===== config.mk =====
export PLATFORM = asap7
export DESIGN_NAME = reorder_buffer
export DESIGN_NICKNAME = d
export VERILOG_FILES = /design/src/rtl/reorder_buffer_pkg.sv /design/src/rtl/reorder_buffer.sv
export SDC_FILE = /design/constraint.sdc
export NUM_CORES = 2
export LEC_CHECK = 0
export BUFFER_PORTS_ARGS = -buffer_cell BUFx2_ASAP7_75t_R
export CAP_MARGIN = 20
export CORE_UTILIZATION = 35
export CORNER = TC
export DETAILED_ROUTE_END_ITERATION = 10
export PLACE_DENSITY = 0.49
export SYNTH_ARGS = -nofsm -noshare
export SYNTH_HDL_FRONTEND = slang
export SYNTH_SLANG_ARGS = --single-unit

===== constraint.sdc =====
# times in ps, capacitances in fF
create_clock -name clk -period 585 [get_ports clk]
set_input_delay 58.5 -clock clk [delete_from_list [all_inputs] [get_ports clk]]
set_output_delay 58.5 -clock clk [all_outputs]
set_load 1 [all_outputs]

===== src/rtl/reorder_buffer_pkg.sv =====
// reorder_buffer_pkg
//   Shared sizing constants for the reorder buffer.
//   ROB_SIZE entries are addressed by ROB_W-bit tags. Tag ZERO_ROB means
//   "no tag" and is never allocated, so tags 1..ROB_SIZE-1 are usable.
package reorder_buffer_pkg;

  localparam int ROB_SIZE = 16;
  localparam int ROB_W    = 4;
  localparam int REG_W    = 5;
  localparam int DATA_W   = 32;
  localparam int ADDR_W   = 32;

  localparam logic [ROB_W-1:0] ZERO_ROB  = '0;
  localparam logic [ROB_W-1:0] FIRST_TAG = ROB_W'(1);
  // Highest occupancy; one slot is lost to the reserved tag.
  localparam logic [ROB_W-1:0] MAX_COUNT = ROB_W'(ROB_SIZE - 1);

endpackage


===== src/rtl/reorder_buffer.sv =====
// reorder_buffer
//   In-order retirement stage. The decoder allocates one entry per issued
//   instruction, results arrive out of order on the CDB, and the head entry
//   retires once ready. A mispredicted branch at the head flushes everything.
// Ports
//   clk, rst             clock; synchronous active-high reset (beats ena)
//   ena                  global enable, 0 freezes all state
//   in_alloc_*           allocation request: rd, is_branch, pred_taken
//   out_alloc_tag        tag the next allocation gets (tail), comb
//   out_full             no free entry, comb
//   in_cdb_*             result broadcast: tag, value, taken, target
//   in_query_tag1/2      operand tags; out_query_ready/value1/2 comb answers
//   out_commit_reg/tag/value   retiring entry, registered one-cycle pulse
//   out_flush, out_jump_pc     mispredict redirect, registered pulse
module reorder_buffer
  import reorder_buffer_pkg::*;
(
  input  logic              clk,
  input  logic              rst,
  input  logic              ena,
  input  logic              in_alloc_ena,
  input  logic [REG_W-1:0]  in_alloc_rd,
  input  logic              in_alloc_is_branch,
  input  logic              in_alloc_pred_taken,
  output logic [ROB_W-1:0]  out_alloc_tag,
  output logic              out_full,
  input  logic              in_cdb_ena,
  input  logic [ROB_W-1:0]  in_cdb_tag,
  input  logic [DATA_W-1:0] in_cdb_value,
  input  logic              in_cdb_taken,
  input  logic [ADDR_W-1:0] in_cdb_target,
  input  logic [ROB_W-1:0]  in_query_tag1,
  input  logic [ROB_W-1:0]  in_query_tag2,
  output logic              out_query_ready1,
  output logic              out_query_ready2,
  output logic [DATA_W-1:0] out_query_value1,
  output logic [DATA_W-1:0] out_query_value2,
  output logic [REG_W-1:0]  out_commit_reg,
  output logic [ROB_W-1:0]  out_commit_tag,
  output logic [DATA_W-1:0] out_commit_value,
  output logic              out_flush,
  output logic [ADDR_W-1:0] out_jump_pc
);

  // Pointers skip the reserved tag 0.
  function automatic logic [ROB_W-1:0] next_tag(input logic [ROB_W-1:0] tag);
    return (tag == MAX_COUNT) ? FIRST_TAG : tag + ROB_W'(1);
  endfunction

  logic [ROB_W-1:0]    head_reg, tail_reg, count_reg;
  logic [ROB_SIZE-1:0] valid_reg, ready_reg;

  logic [REG_W-1:0]    rd_mem     [ROB_SIZE];
  logic                branch_mem [ROB_SIZE];
  logic                pred_mem   [ROB_SIZE];
  logic                taken_mem  [ROB_SIZE];
  logic [DATA_W-1:0]   value_mem  [ROB_SIZE];
  logic [ADDR_W-1:0]   target_mem [ROB_SIZE];

  logic alloc_fire, commit_fire, cdb_hit, mispredict;

  assign out_alloc_tag = tail_reg;
  assign out_full      = (count_reg == MAX_COUNT);

  assign alloc_fire  = in_alloc_ena && !out_full;
  assign commit_fire = (count_reg != '0) && valid_reg[head_reg] && ready_reg[head_reg];
  assign cdb_hit     = in_cdb_ena && (in_cdb_tag != ZERO_ROB) && valid_reg[in_cdb_tag];
  assign mispredict  = commit_fire && branch_mem[head_reg] &&
                       (taken_mem[head_reg] != pred_mem[head_reg]);

  always_ff @(posedge clk) begin
    if (rst) begin
      head_reg         <= FIRST_TAG;
      tail_reg         <= FIRST_TAG;
      count_reg        <= '0;
      valid_reg        <= '0;
      ready_reg        <= '0;
      out_commit_reg   <= '0;
      out_commit_tag   <= ZERO_ROB;
      out_commit_value <= '0;
      out_flush        <= 1'b0;
      out_jump_pc      <= '0;
    end else begin
      // Outputs are pulses: idle unless something retires this edge.
      out_commit_reg   <= '0;
      out_commit_tag   <= ZERO_ROB;
      out_commit_value <= '0;
      out_flush        <= 1'b0;
      out_jump_pc      <= '0;

      if (ena) begin
        // CDB write precedes the commit clear so a late broadcast to the
        // retiring head cannot resurrect its ready bit.
        if (cdb_hit) begin
          ready_reg[in_cdb_tag]  <= 1'b1;
          value_mem[in_cdb_tag]  <= in_cdb_value;
          taken_mem[in_cdb_tag]  <= in_cdb_taken;
          target_mem[in_cdb_tag] <= in_cdb_target;
        end

        if (commit_fire) begin
          out_commit_reg      <= rd_mem[head_reg];
          out_commit_tag      <= head_reg;
          out_commit_value    <= value_mem[head_reg];
          valid_reg[head_reg] <= 1'b0;
          ready_reg[head_reg] <= 1'b0;
          head_reg            <= next_tag(head_reg);
        end

        // Tail is never the head here: alloc is blocked when full.
        if (alloc_fire) begin
          valid_reg[tail_reg]  <= 1'b1;
          ready_reg[tail_reg]  <= 1'b0;
          rd_mem[tail_reg]     <= in_alloc_rd;
          branch_mem[tail_reg] <= in_alloc_is_branch;
          pred_mem[tail_reg]   <= in_alloc_pred_taken;
          tail_reg             <= next_tag(tail_reg);
        end

        case ({alloc_fire, commit_fire})
          2'b10:   count_reg <= count_reg + ROB_W'(1);
          2'b01:   count_reg <= count_reg - ROB_W'(1);
          default: count_reg <= count_reg;
        endcase

        // Squash overrides everything above, including a same-cycle alloc.
        if (mispredict) begin
          out_flush   <= 1'b1;
          out_jump_pc <= target_mem[head_reg];
          valid_reg   <= '0;
          ready_reg   <= '0;
          head_reg    <= FIRST_TAG;
          tail_reg    <= FIRST_TAG;
          count_reg   <= '0;
        end
      end
    end
  end

  // Operand queries: stored result, or same-cycle CDB bypass.
  logic [1:0][ROB_W-1:0]  q_tag;
  logic [1:0]             q_ready;
  logic [1:0][DATA_W-1:0] q_value;

  assign q_tag = {in_query_tag2, in_query_tag1};

  for (genvar gi = 0; gi < 2; gi++) begin : g_query
    logic live, stored_hit, bypass_hit;
    assign live       = (q_tag[gi] != ZERO_ROB) && valid_reg[q_tag[gi]];
    assign stored_hit = live && ready_reg[q_tag[gi]];
    assign bypass_hit = live && in_cdb_ena && (in_cdb_tag == q_tag[gi]);
    assign q_ready[gi] = stored_hit || bypass_hit;
    assign q_value[gi] = bypass_hit ? in_cdb_value :
                         stored_hit ? value_mem[q_tag[gi]] : '0;
  end

  assign out_query_ready1 = q_ready[0];
  assign out_query_ready2 = q_ready[1];
  assign out_query_value1 = q_value[0];
  assign out_query_value2 = q_value[1];

endmodule


# Word-level counts from Yosys, hierarchy flattened
# Memory sizes are Yosys's and may differ from the RTL's. A register that Yosys moved wholly into a read port is not among the register bits.
# Index checks and enable logic that the tools add are counted.
dict set report op_classes {
  add_sub_neg 4
  n_mul 0
  div_mod_pow 0
  magnitude_cmp 8
  eq_ne 8
  shift 0
  muxes 60
  bitwise 10
  n_reduce_logical 34
}
# op n
set ops {}
lappend ops {{2-to-1 mux 16 bit} 13}
lappend ops {{2-to-1 mux 32 bit} 4}
lappend ops {{2-to-1 mux 4 bit} 13}
lappend ops {{bitwise AND 16 bit} 3}
lappend ops {{NOT 16 bit} 2}
lappend ops {{OR 16 bit} 2}
lappend ops {{binary-select mux 1 bit (select 4 bit)} 7}
lappend ops {{less-than comparator 4 x 5 -> 1 bit (second input constant)} 5}
lappend ops {{2-to-1 mux 1 bit} 19}
lappend ops {{logical AND 1 bit} 18}
lappend ops {{nonzero test 4 bit} 4}
lappend ops {{adder 4 x 1 -> 4 bit (second input constant)} 3}
lappend ops {{demux 1 bit (select 4 bit)} 3}
lappend ops {{equality test 4 bit (second input constant)} 3}
lappend ops {{>= comparator 4 x 1 -> 1 bit (second input constant)} 3}
lappend ops {{equality test 4 bit} 2}
lappend ops {{one-hot mux 4 bit (2 select lines)} 1}
lappend ops {{AND reduction 2 bit} 3}
lappend ops {{OR reduction 3 bit} 2}
lappend ops {{nonzero test 2 bit} 2}
lappend ops {{subtractor 4 x 1 -> 4 bit (second input constant)} 1}
lappend ops {{NOT 1 bit} 3}
lappend ops {{nonzero test 3 bit} 1}
lappend ops {{equality test 2 x 1 -> 1 bit (second input constant)} 1}
lappend ops {{5 further kinds} 6}
dict set report totals {
  reg_bits 49
  latch_bits 0
  ram_bits 1152
  rom_bits 0
  input_bits 89
  output_inout_bits 145
  elab_cells 137
  mem_count 6
}
# name depth width rd rd_ports_with_merged_regs wr line_no
set memory_table {}
lappend memory_table {target_mem 16 32 1 1 1 reorder_buffer.sv:58} ;# logic [ADDR_W-1:0] target_mem [ROB_SIZE];
lappend memory_table {value_mem 16 32 3 1 1 reorder_buffer.sv:57} ;# logic [DATA_W-1:0] value_mem [ROB_SIZE];
lappend memory_table {rd_mem 16 5 1 1 1 reorder_buffer.sv:53} ;# logic [REG_W-1:0] rd_mem [ROB_SIZE];
lappend memory_table {branch_mem 16 1 1 1 1 reorder_buffer.sv:54} ;# logic branch_mem [ROB_SIZE];
lappend memory_table {pred_mem 16 1 1 1 1 reorder_buffer.sv:55} ;# logic pred_mem [ROB_SIZE];
lappend memory_table {taken_mem 16 1 1 1 1 reorder_buffer.sv:56} ;# logic taken_mem [ROB_SIZE];

# Longest topological paths before layout
dict set report depth {
  word_depth 15
  depth_mapped 15
}

# Least setup slack after synthesis
# OpenSTA, ideal clock, no wires.
dict set report synth_timing {
  kind {flip-flop to flip-flop}
  startpoint {register head_reg[1]}
  endpoint {register count_reg[2]}
  setup_time_ps 6.3
  t_arrival_ps 423.2
  path_slack_ps 155.5
  stages_incl_launch_ff 16
  cell_sequence {DFFHQNx1 BUFx3 BUFx4f NAND2x1 OA211x2 OA33x2 AND3x1 OA21x2 BUFx3 BUFx4f NAND2x1 FAx1 XNOR2x2 NAND3x1 OAI21x1 AO32x1}
}
dict set report synth_between {
  elab_chain_len 8
  word_cells_on_any_way 14
  cone_classes {eq/ne (2); mux (6); reduce/logical (6)}
}
# element line_no
set synth_lines {}
lappend synth_lines {{start, declared} reorder_buffer.sv:50} ;# logic [ROB_W-1:0] head_reg, tail_reg, count_reg;
lappend synth_lines {{start signal, assigned} reorder_buffer.sv:107} ;# head_reg <= next_tag(head_reg);
lappend synth_lines {{binary-select mux 1 bit (select 4 bit)} reorder_buffer.sv:66} ;# assign commit_fire = (count_reg != '0) && valid_reg[head_reg] && ready_reg[head_reg];
lappend synth_lines {{2-to-1 mux 1 bit (implied by the code)} reorder_buffer.sv:66}
lappend synth_lines {{logical AND 1 bit} reorder_buffer.sv:66}
lappend synth_lines {{logical AND 1 bit (*)} reorder_buffer.sv:66}
lappend synth_lines {{parallel branches: the longest is 4 deep, another holds one-hot mux 4 bit (2 select lines)} --}
lappend synth_lines {{end signal, assigned} reorder_buffer.sv:121} ;# 2'b10: count_reg <= count_reg + ROB_W'(1);
lappend synth_lines {{end signal, assigned} reorder_buffer.sv:122} ;# 2'b01: count_reg <= count_reg - ROB_W'(1);
lappend synth_lines {{end signal, assigned} reorder_buffer.sv:123} ;# default: count_reg <= count_reg;
lappend synth_lines {{end, declared} reorder_buffer.sv:50}
# Every way passes the cells marked *. The select of a mux whose other input is x is not followed.
# A chain may end at the register's enable or synchronous reset.

# Worst setup path after layout
dict set report layout_timing {
  startpoint {register valid_reg[3]}
  endpoint {output out_query_value2[4]}
}
dict set report layout_between {
  elab_chain_len 6
  word_cells_on_any_way 8
  cone_classes {mux (4); reduce/logical (4)}
}
# element line_no
set layout_lines {}
lappend layout_lines {{start, declared} reorder_buffer.sv:51} ;# logic [ROB_SIZE-1:0] valid_reg, ready_reg;
lappend layout_lines {{start signal, assigned} reorder_buffer.sv:76} ;# valid_reg <= '0;
lappend layout_lines {{start signal, assigned by index} reorder_buffer.sv:105} ;# valid_reg[head_reg] <= 1'b0;
lappend layout_lines {{start signal, assigned by index} reorder_buffer.sv:112} ;# valid_reg[tail_reg] <= 1'b1;
lappend layout_lines {{binary-select mux 1 bit (select 4 bit) (*)} reorder_buffer.sv:149} ;# assign live = (q_tag[gi] != ZERO_ROB) && valid_reg[q_tag[gi]];
lappend layout_lines {{2-to-1 mux 1 bit (implied by the code) (*)} reorder_buffer.sv:149}
lappend layout_lines {{logical AND 1 bit (*)} reorder_buffer.sv:149}
lappend layout_lines {{logical AND 1 bit (on tied branches)} {reorder_buffer.sv:150, reorder_buffer.sv:151}}
lappend layout_lines {{2-to-1 mux 32 bit or logical AND 1 bit (tied branches)} {reorder_buffer.sv:154, reorder_buffer.sv:151}}
lappend layout_lines {{2-to-1 mux 32 bit (*)} reorder_buffer.sv:153} ;# assign q_value[gi] = bypass_hit ? in_cdb_value :
lappend layout_lines {{end, declared} reorder_buffer.sv:37} ;# output logic [DATA_W-1:0] out_query_value2,
# Every way passes the cells marked *; elsewhere a longest branch is shown, timed or not. The select of a mux whose other input is x is not followed.

==> metrics.csv <==
stage,metric,value,unit
logic_synthesis,cell count after synthesis,8318,
cells_and_area,multi-input logic area,536,um^2
pwr,logic gate share of total power,17.2,%
logic_synthesis,"count leader, synth",DFFHQNx1,
floorplanning,die area,0.00304,mm^2
logic_synthesis,synthesis-stage register bit count,1209,
cells_and_area,synthesis-to-layout area growth,4.58,%
floorplanning,Initial Utilization,35.2,%
min_path,Worst Hold Class,in2reg,
setup_path,WP buf/inv,4,
cells_and_area,fin area,0.00103,mm^2
status,outcome,finished with violations,
cells_and_area,ant diodes,0,
clock_network,clock-pin slew on the worst setup and hold paths,18,ps
logic_synthesis,synth unique cells,43,
timing,setup ws final,15.2,ps
timing,worst-case clock skew,14.2,ps
floorplanning,Die H,55.1,um
pwr,Psw,0.00173,W
logic_synthesis,predominant post-synthesis flop cell,DFFHQNx1,
min_path,Worst Hold Depth,3,
logic_synthesis,Synth Net Count,8408,
status,failing checks,max-slew violations,
timing,Tmin final,570,ps
floorplanning,Core Region,0.00281,mm^2
cells_and_area,Largest regs,"target_mem (480), value_mem (480), rd_mem (80)",
timing,Slew HR,-6.15,%
placement,hpwl dp,18.8,mm
setup_path,R2R cell count,8,
pwr,VDD IR max,3.68,mV
logic_synthesis,asr flop ratio synth,0,%
pwr,Leakage Power,985,nW
global_route,gr ovfl total,0,
global_route,first-pass GRT wire length,42.7,mm
route,detailed-route wire length,30.7,mm
global_route,overall routing resource usage,11.6,%
cells_and_area,nets,8245,
setup_path,largest fanout on the critical path,14,
timing,Max Slew Vio Count,36,
setup_path,Setup crit end kind,output pin,
route,residual DRC count,0,
pwr,sequential cell fraction of total power,46.2,%
timing,"Setup violations, final",0,
route,Vias,75000,
global_route,pin count of the biggest net entering global routing,143,
timing,setup TNS,0,ps
pwr,Clk pwr share,36.7,%
placement,DP Area,980,um^2
placement,IO buf count,233,
floorplanning,Die W,55.1,um
timing,Fmax,1.76,GHz
cells_and_area,storage element area,353,um^2
floorplanning,row count,196,
logic_synthesis,post-synthesis sequential area ratio,35.7,%
placement,DP Worst Slack,61.6,ps
clock_network,CTS tree,done,
cells_and_area,ratio of cells with drive above 1 in the final layout,28.9,%
route,drt initial violations,1837,
pwr,sw frac,25.4,%
setup_path,Crit-path slowest cell,DFFHQNx1,
timing,RSZ-0062 raised after global routing,false,
run,# Max-Cap Violations,0,
pwr,pwr/cell area,6620,mW/mm^2
clock_network,clock latency on the worst-skew pair,107,ps
pwr,total power,0.00683,W
setup_path,critical path required time,527,ps
setup_path,CP top delay family,compound AO/OA/AOI/OAI gates,
route,Avg WL per Cell,3.48,um
clock_network,Root Buffer,BUFx16f,
setup_path,crit-path max cell delay,69,ps
timing,period utilisation layout,97.4,%
logic_synthesis,ranking of synthesized cells by area,"DFFHQNx1 36%, OA211x2 12%, NAND2x1 10%",
logic_synthesis,Synth Cell Area,988,um^2
pwr,Pint,0.00510,W
clock_network,CTS H-tree depth,3,
timing,Fin. Hold Viols,0,
timing,worst-margin pin slew,340,ps
setup_path,CP arrival,511,ps
route,Antenna Nets Post-Route,0,
setup_path,Levels on crit path,11,
logic_synthesis,commonest cells in the netlist,"1,209 x DFFHQNx1, 1,158 x NAND2x1, 1,022 x AO21x1",
clock_network,Num CTS Buffers,73,
cells_and_area,fillers,13500,
clock_network,Max Root-Sink Buffers,3,
cells_and_area,Post-Route Utilization,36.8,%
logic_synthesis,Synth Warn #,4,
route,vias per inst,8.52,
setup_path,Crit Path Class,reg2out,
setup_path,critical path's most frequent cell,AO21x1,
logic_synthesis,syn avg cell area,0.119,um^2
route,DRT Pass-1 Iters,4,
setup_path,Worst setup SP type,register,
global_route,number of global-route vias before repair,63400,
floorplanning,Ports,234,
logic_synthesis,top cell type by total area after synthesis,DFFHQNx1,
placement,gpl congestion,0.583,
setup_path,CP Cell Sequence,"INVx1, AO21x1, AO221x1, AND3x1, AO21x1, OA211x2, OA31x2, BUFx6f, BUFx4f, AO32x1, BUFx2",
clock_network,CTS sink cnt,1209,
logic_synthesis,Yosys top cell area share,35.7,%
-- kinds of logic after synthesis --
logic type / after synthesis / synth area share [%]
AND/OR/NAND/NOR: 2763 / 24.7
flip-flops: 1209 / 35.7
XOR/XNOR: 8 / 0.130
AO/OA/AOI/OAI: 2775 / 29.4
adder cells (fa/ha/maj): 1 / 0.0207
buffers and inverters: 1562 / 10.1
-- area by class of cell --
| class | instances | share of cell area [%] |
|---|---|---|
| tap | 590 | 1.67 |
| sequential | 1209 | 34.1 |
| clock inverter | 15 | 0.339 |
| multi-input combinational | 5547 | 51.9 |
| timing repair buffer | 549 | 4.80 |
| inverter | 775 | 3.31 |
| clock buffer | 116 | 3.85 |
-- worst min-delay path: cells and delay by family --
kind                   cells  cell delay [ps]
buffers and inverters      2               50
AOI/OAI and AO/OA          1               29
-- stage by stage --
stage               hold WS [ps]  instances
floorplan                   55.7       8318
global placement            60.9       8543
detailed placement          60.7       8543
CTS                        0.101       8796
global route                10.6       8801
finish                      19.5       8801
-- cell usage in the layout, fill, tap and decap left out, types with 65 or more instances in the layout --
cell | Yosys | layout
AND2x2 | 145 | 145
AND3x1 | 111 | 111
AO21x1 | 1022 | 1022
AO32x1 | 109 | 109
BUFx2 | 647 | 356
BUFx24 | 0 | 80
BUFx3 | 93 | 114
BUFx6f | 14 | 65
DFFHQNx1 | 1209 | 1201
INVx1 | 775 | 764
NAND2x1 | 1158 | 1158
NOR2x1 | 977 | 977
OA211x2 | 1006 | 1006
OA21x2 | 474 | 474
OAI21x1 | 73 | 73
OR3x1 | 318 | 318
-- layer usage --
| layer | up-vias | wire length, um | GRT usage, % |
|---|---|---|---|
| M5 | 4 | 654 | 1.75 |
| M4 | 347 | 2400 | 2.12 |
| M7 | - | 0 | 0 |
| M2 | 42600 | 12600 | 28.0 |
| M1 | 27800 | - | - |
| M6 | 0 | 0 | 0 |
| M3 | 4232 | 15000 | 24.3 |
-- timing repair --
action	in CTS	in global routing
hold endpoints to repair	1074	0
hold buffers	118	0
gates cloned	0	0
gates resized for setup	4	1
setup buffers	4	3
setup endpoints to repair	22	7
-- power groups by stage --
stage	Sequential [W]	Clock, W	Combinational, W
global route	0.00317	0.00260	0.00123
finish	0.00316	0.00251	0.00117
detailed placement	0.00324	0	0.00114
global placement	0.00323	0	0.00114
floorplan	0.00321	0	0.00102
CTS	0.00316	0.00253	0.00117
-- path summary, 6_finish.rpt --
kind                                  start                     endpoint  slack [ps]
setup / recovery  valid_reg[3]$_SDFFE_PP0P_          out_query_value2[4]          15
hold reg to reg   valid_reg[4]$_SDFFE_PP0P_    valid_reg[4]$_SDFFE_PP0P_          62
hold / removal             in_cdb_target[0]  target_mem[10][0]$_DFFE_PP_          19
setup reg to reg   head_reg[1]$_SDFFE_PP0P_   out_jump_pc[14]$_SDFF_PP0_          44
No activity file was read; power rests on OpenSTA's default activity.
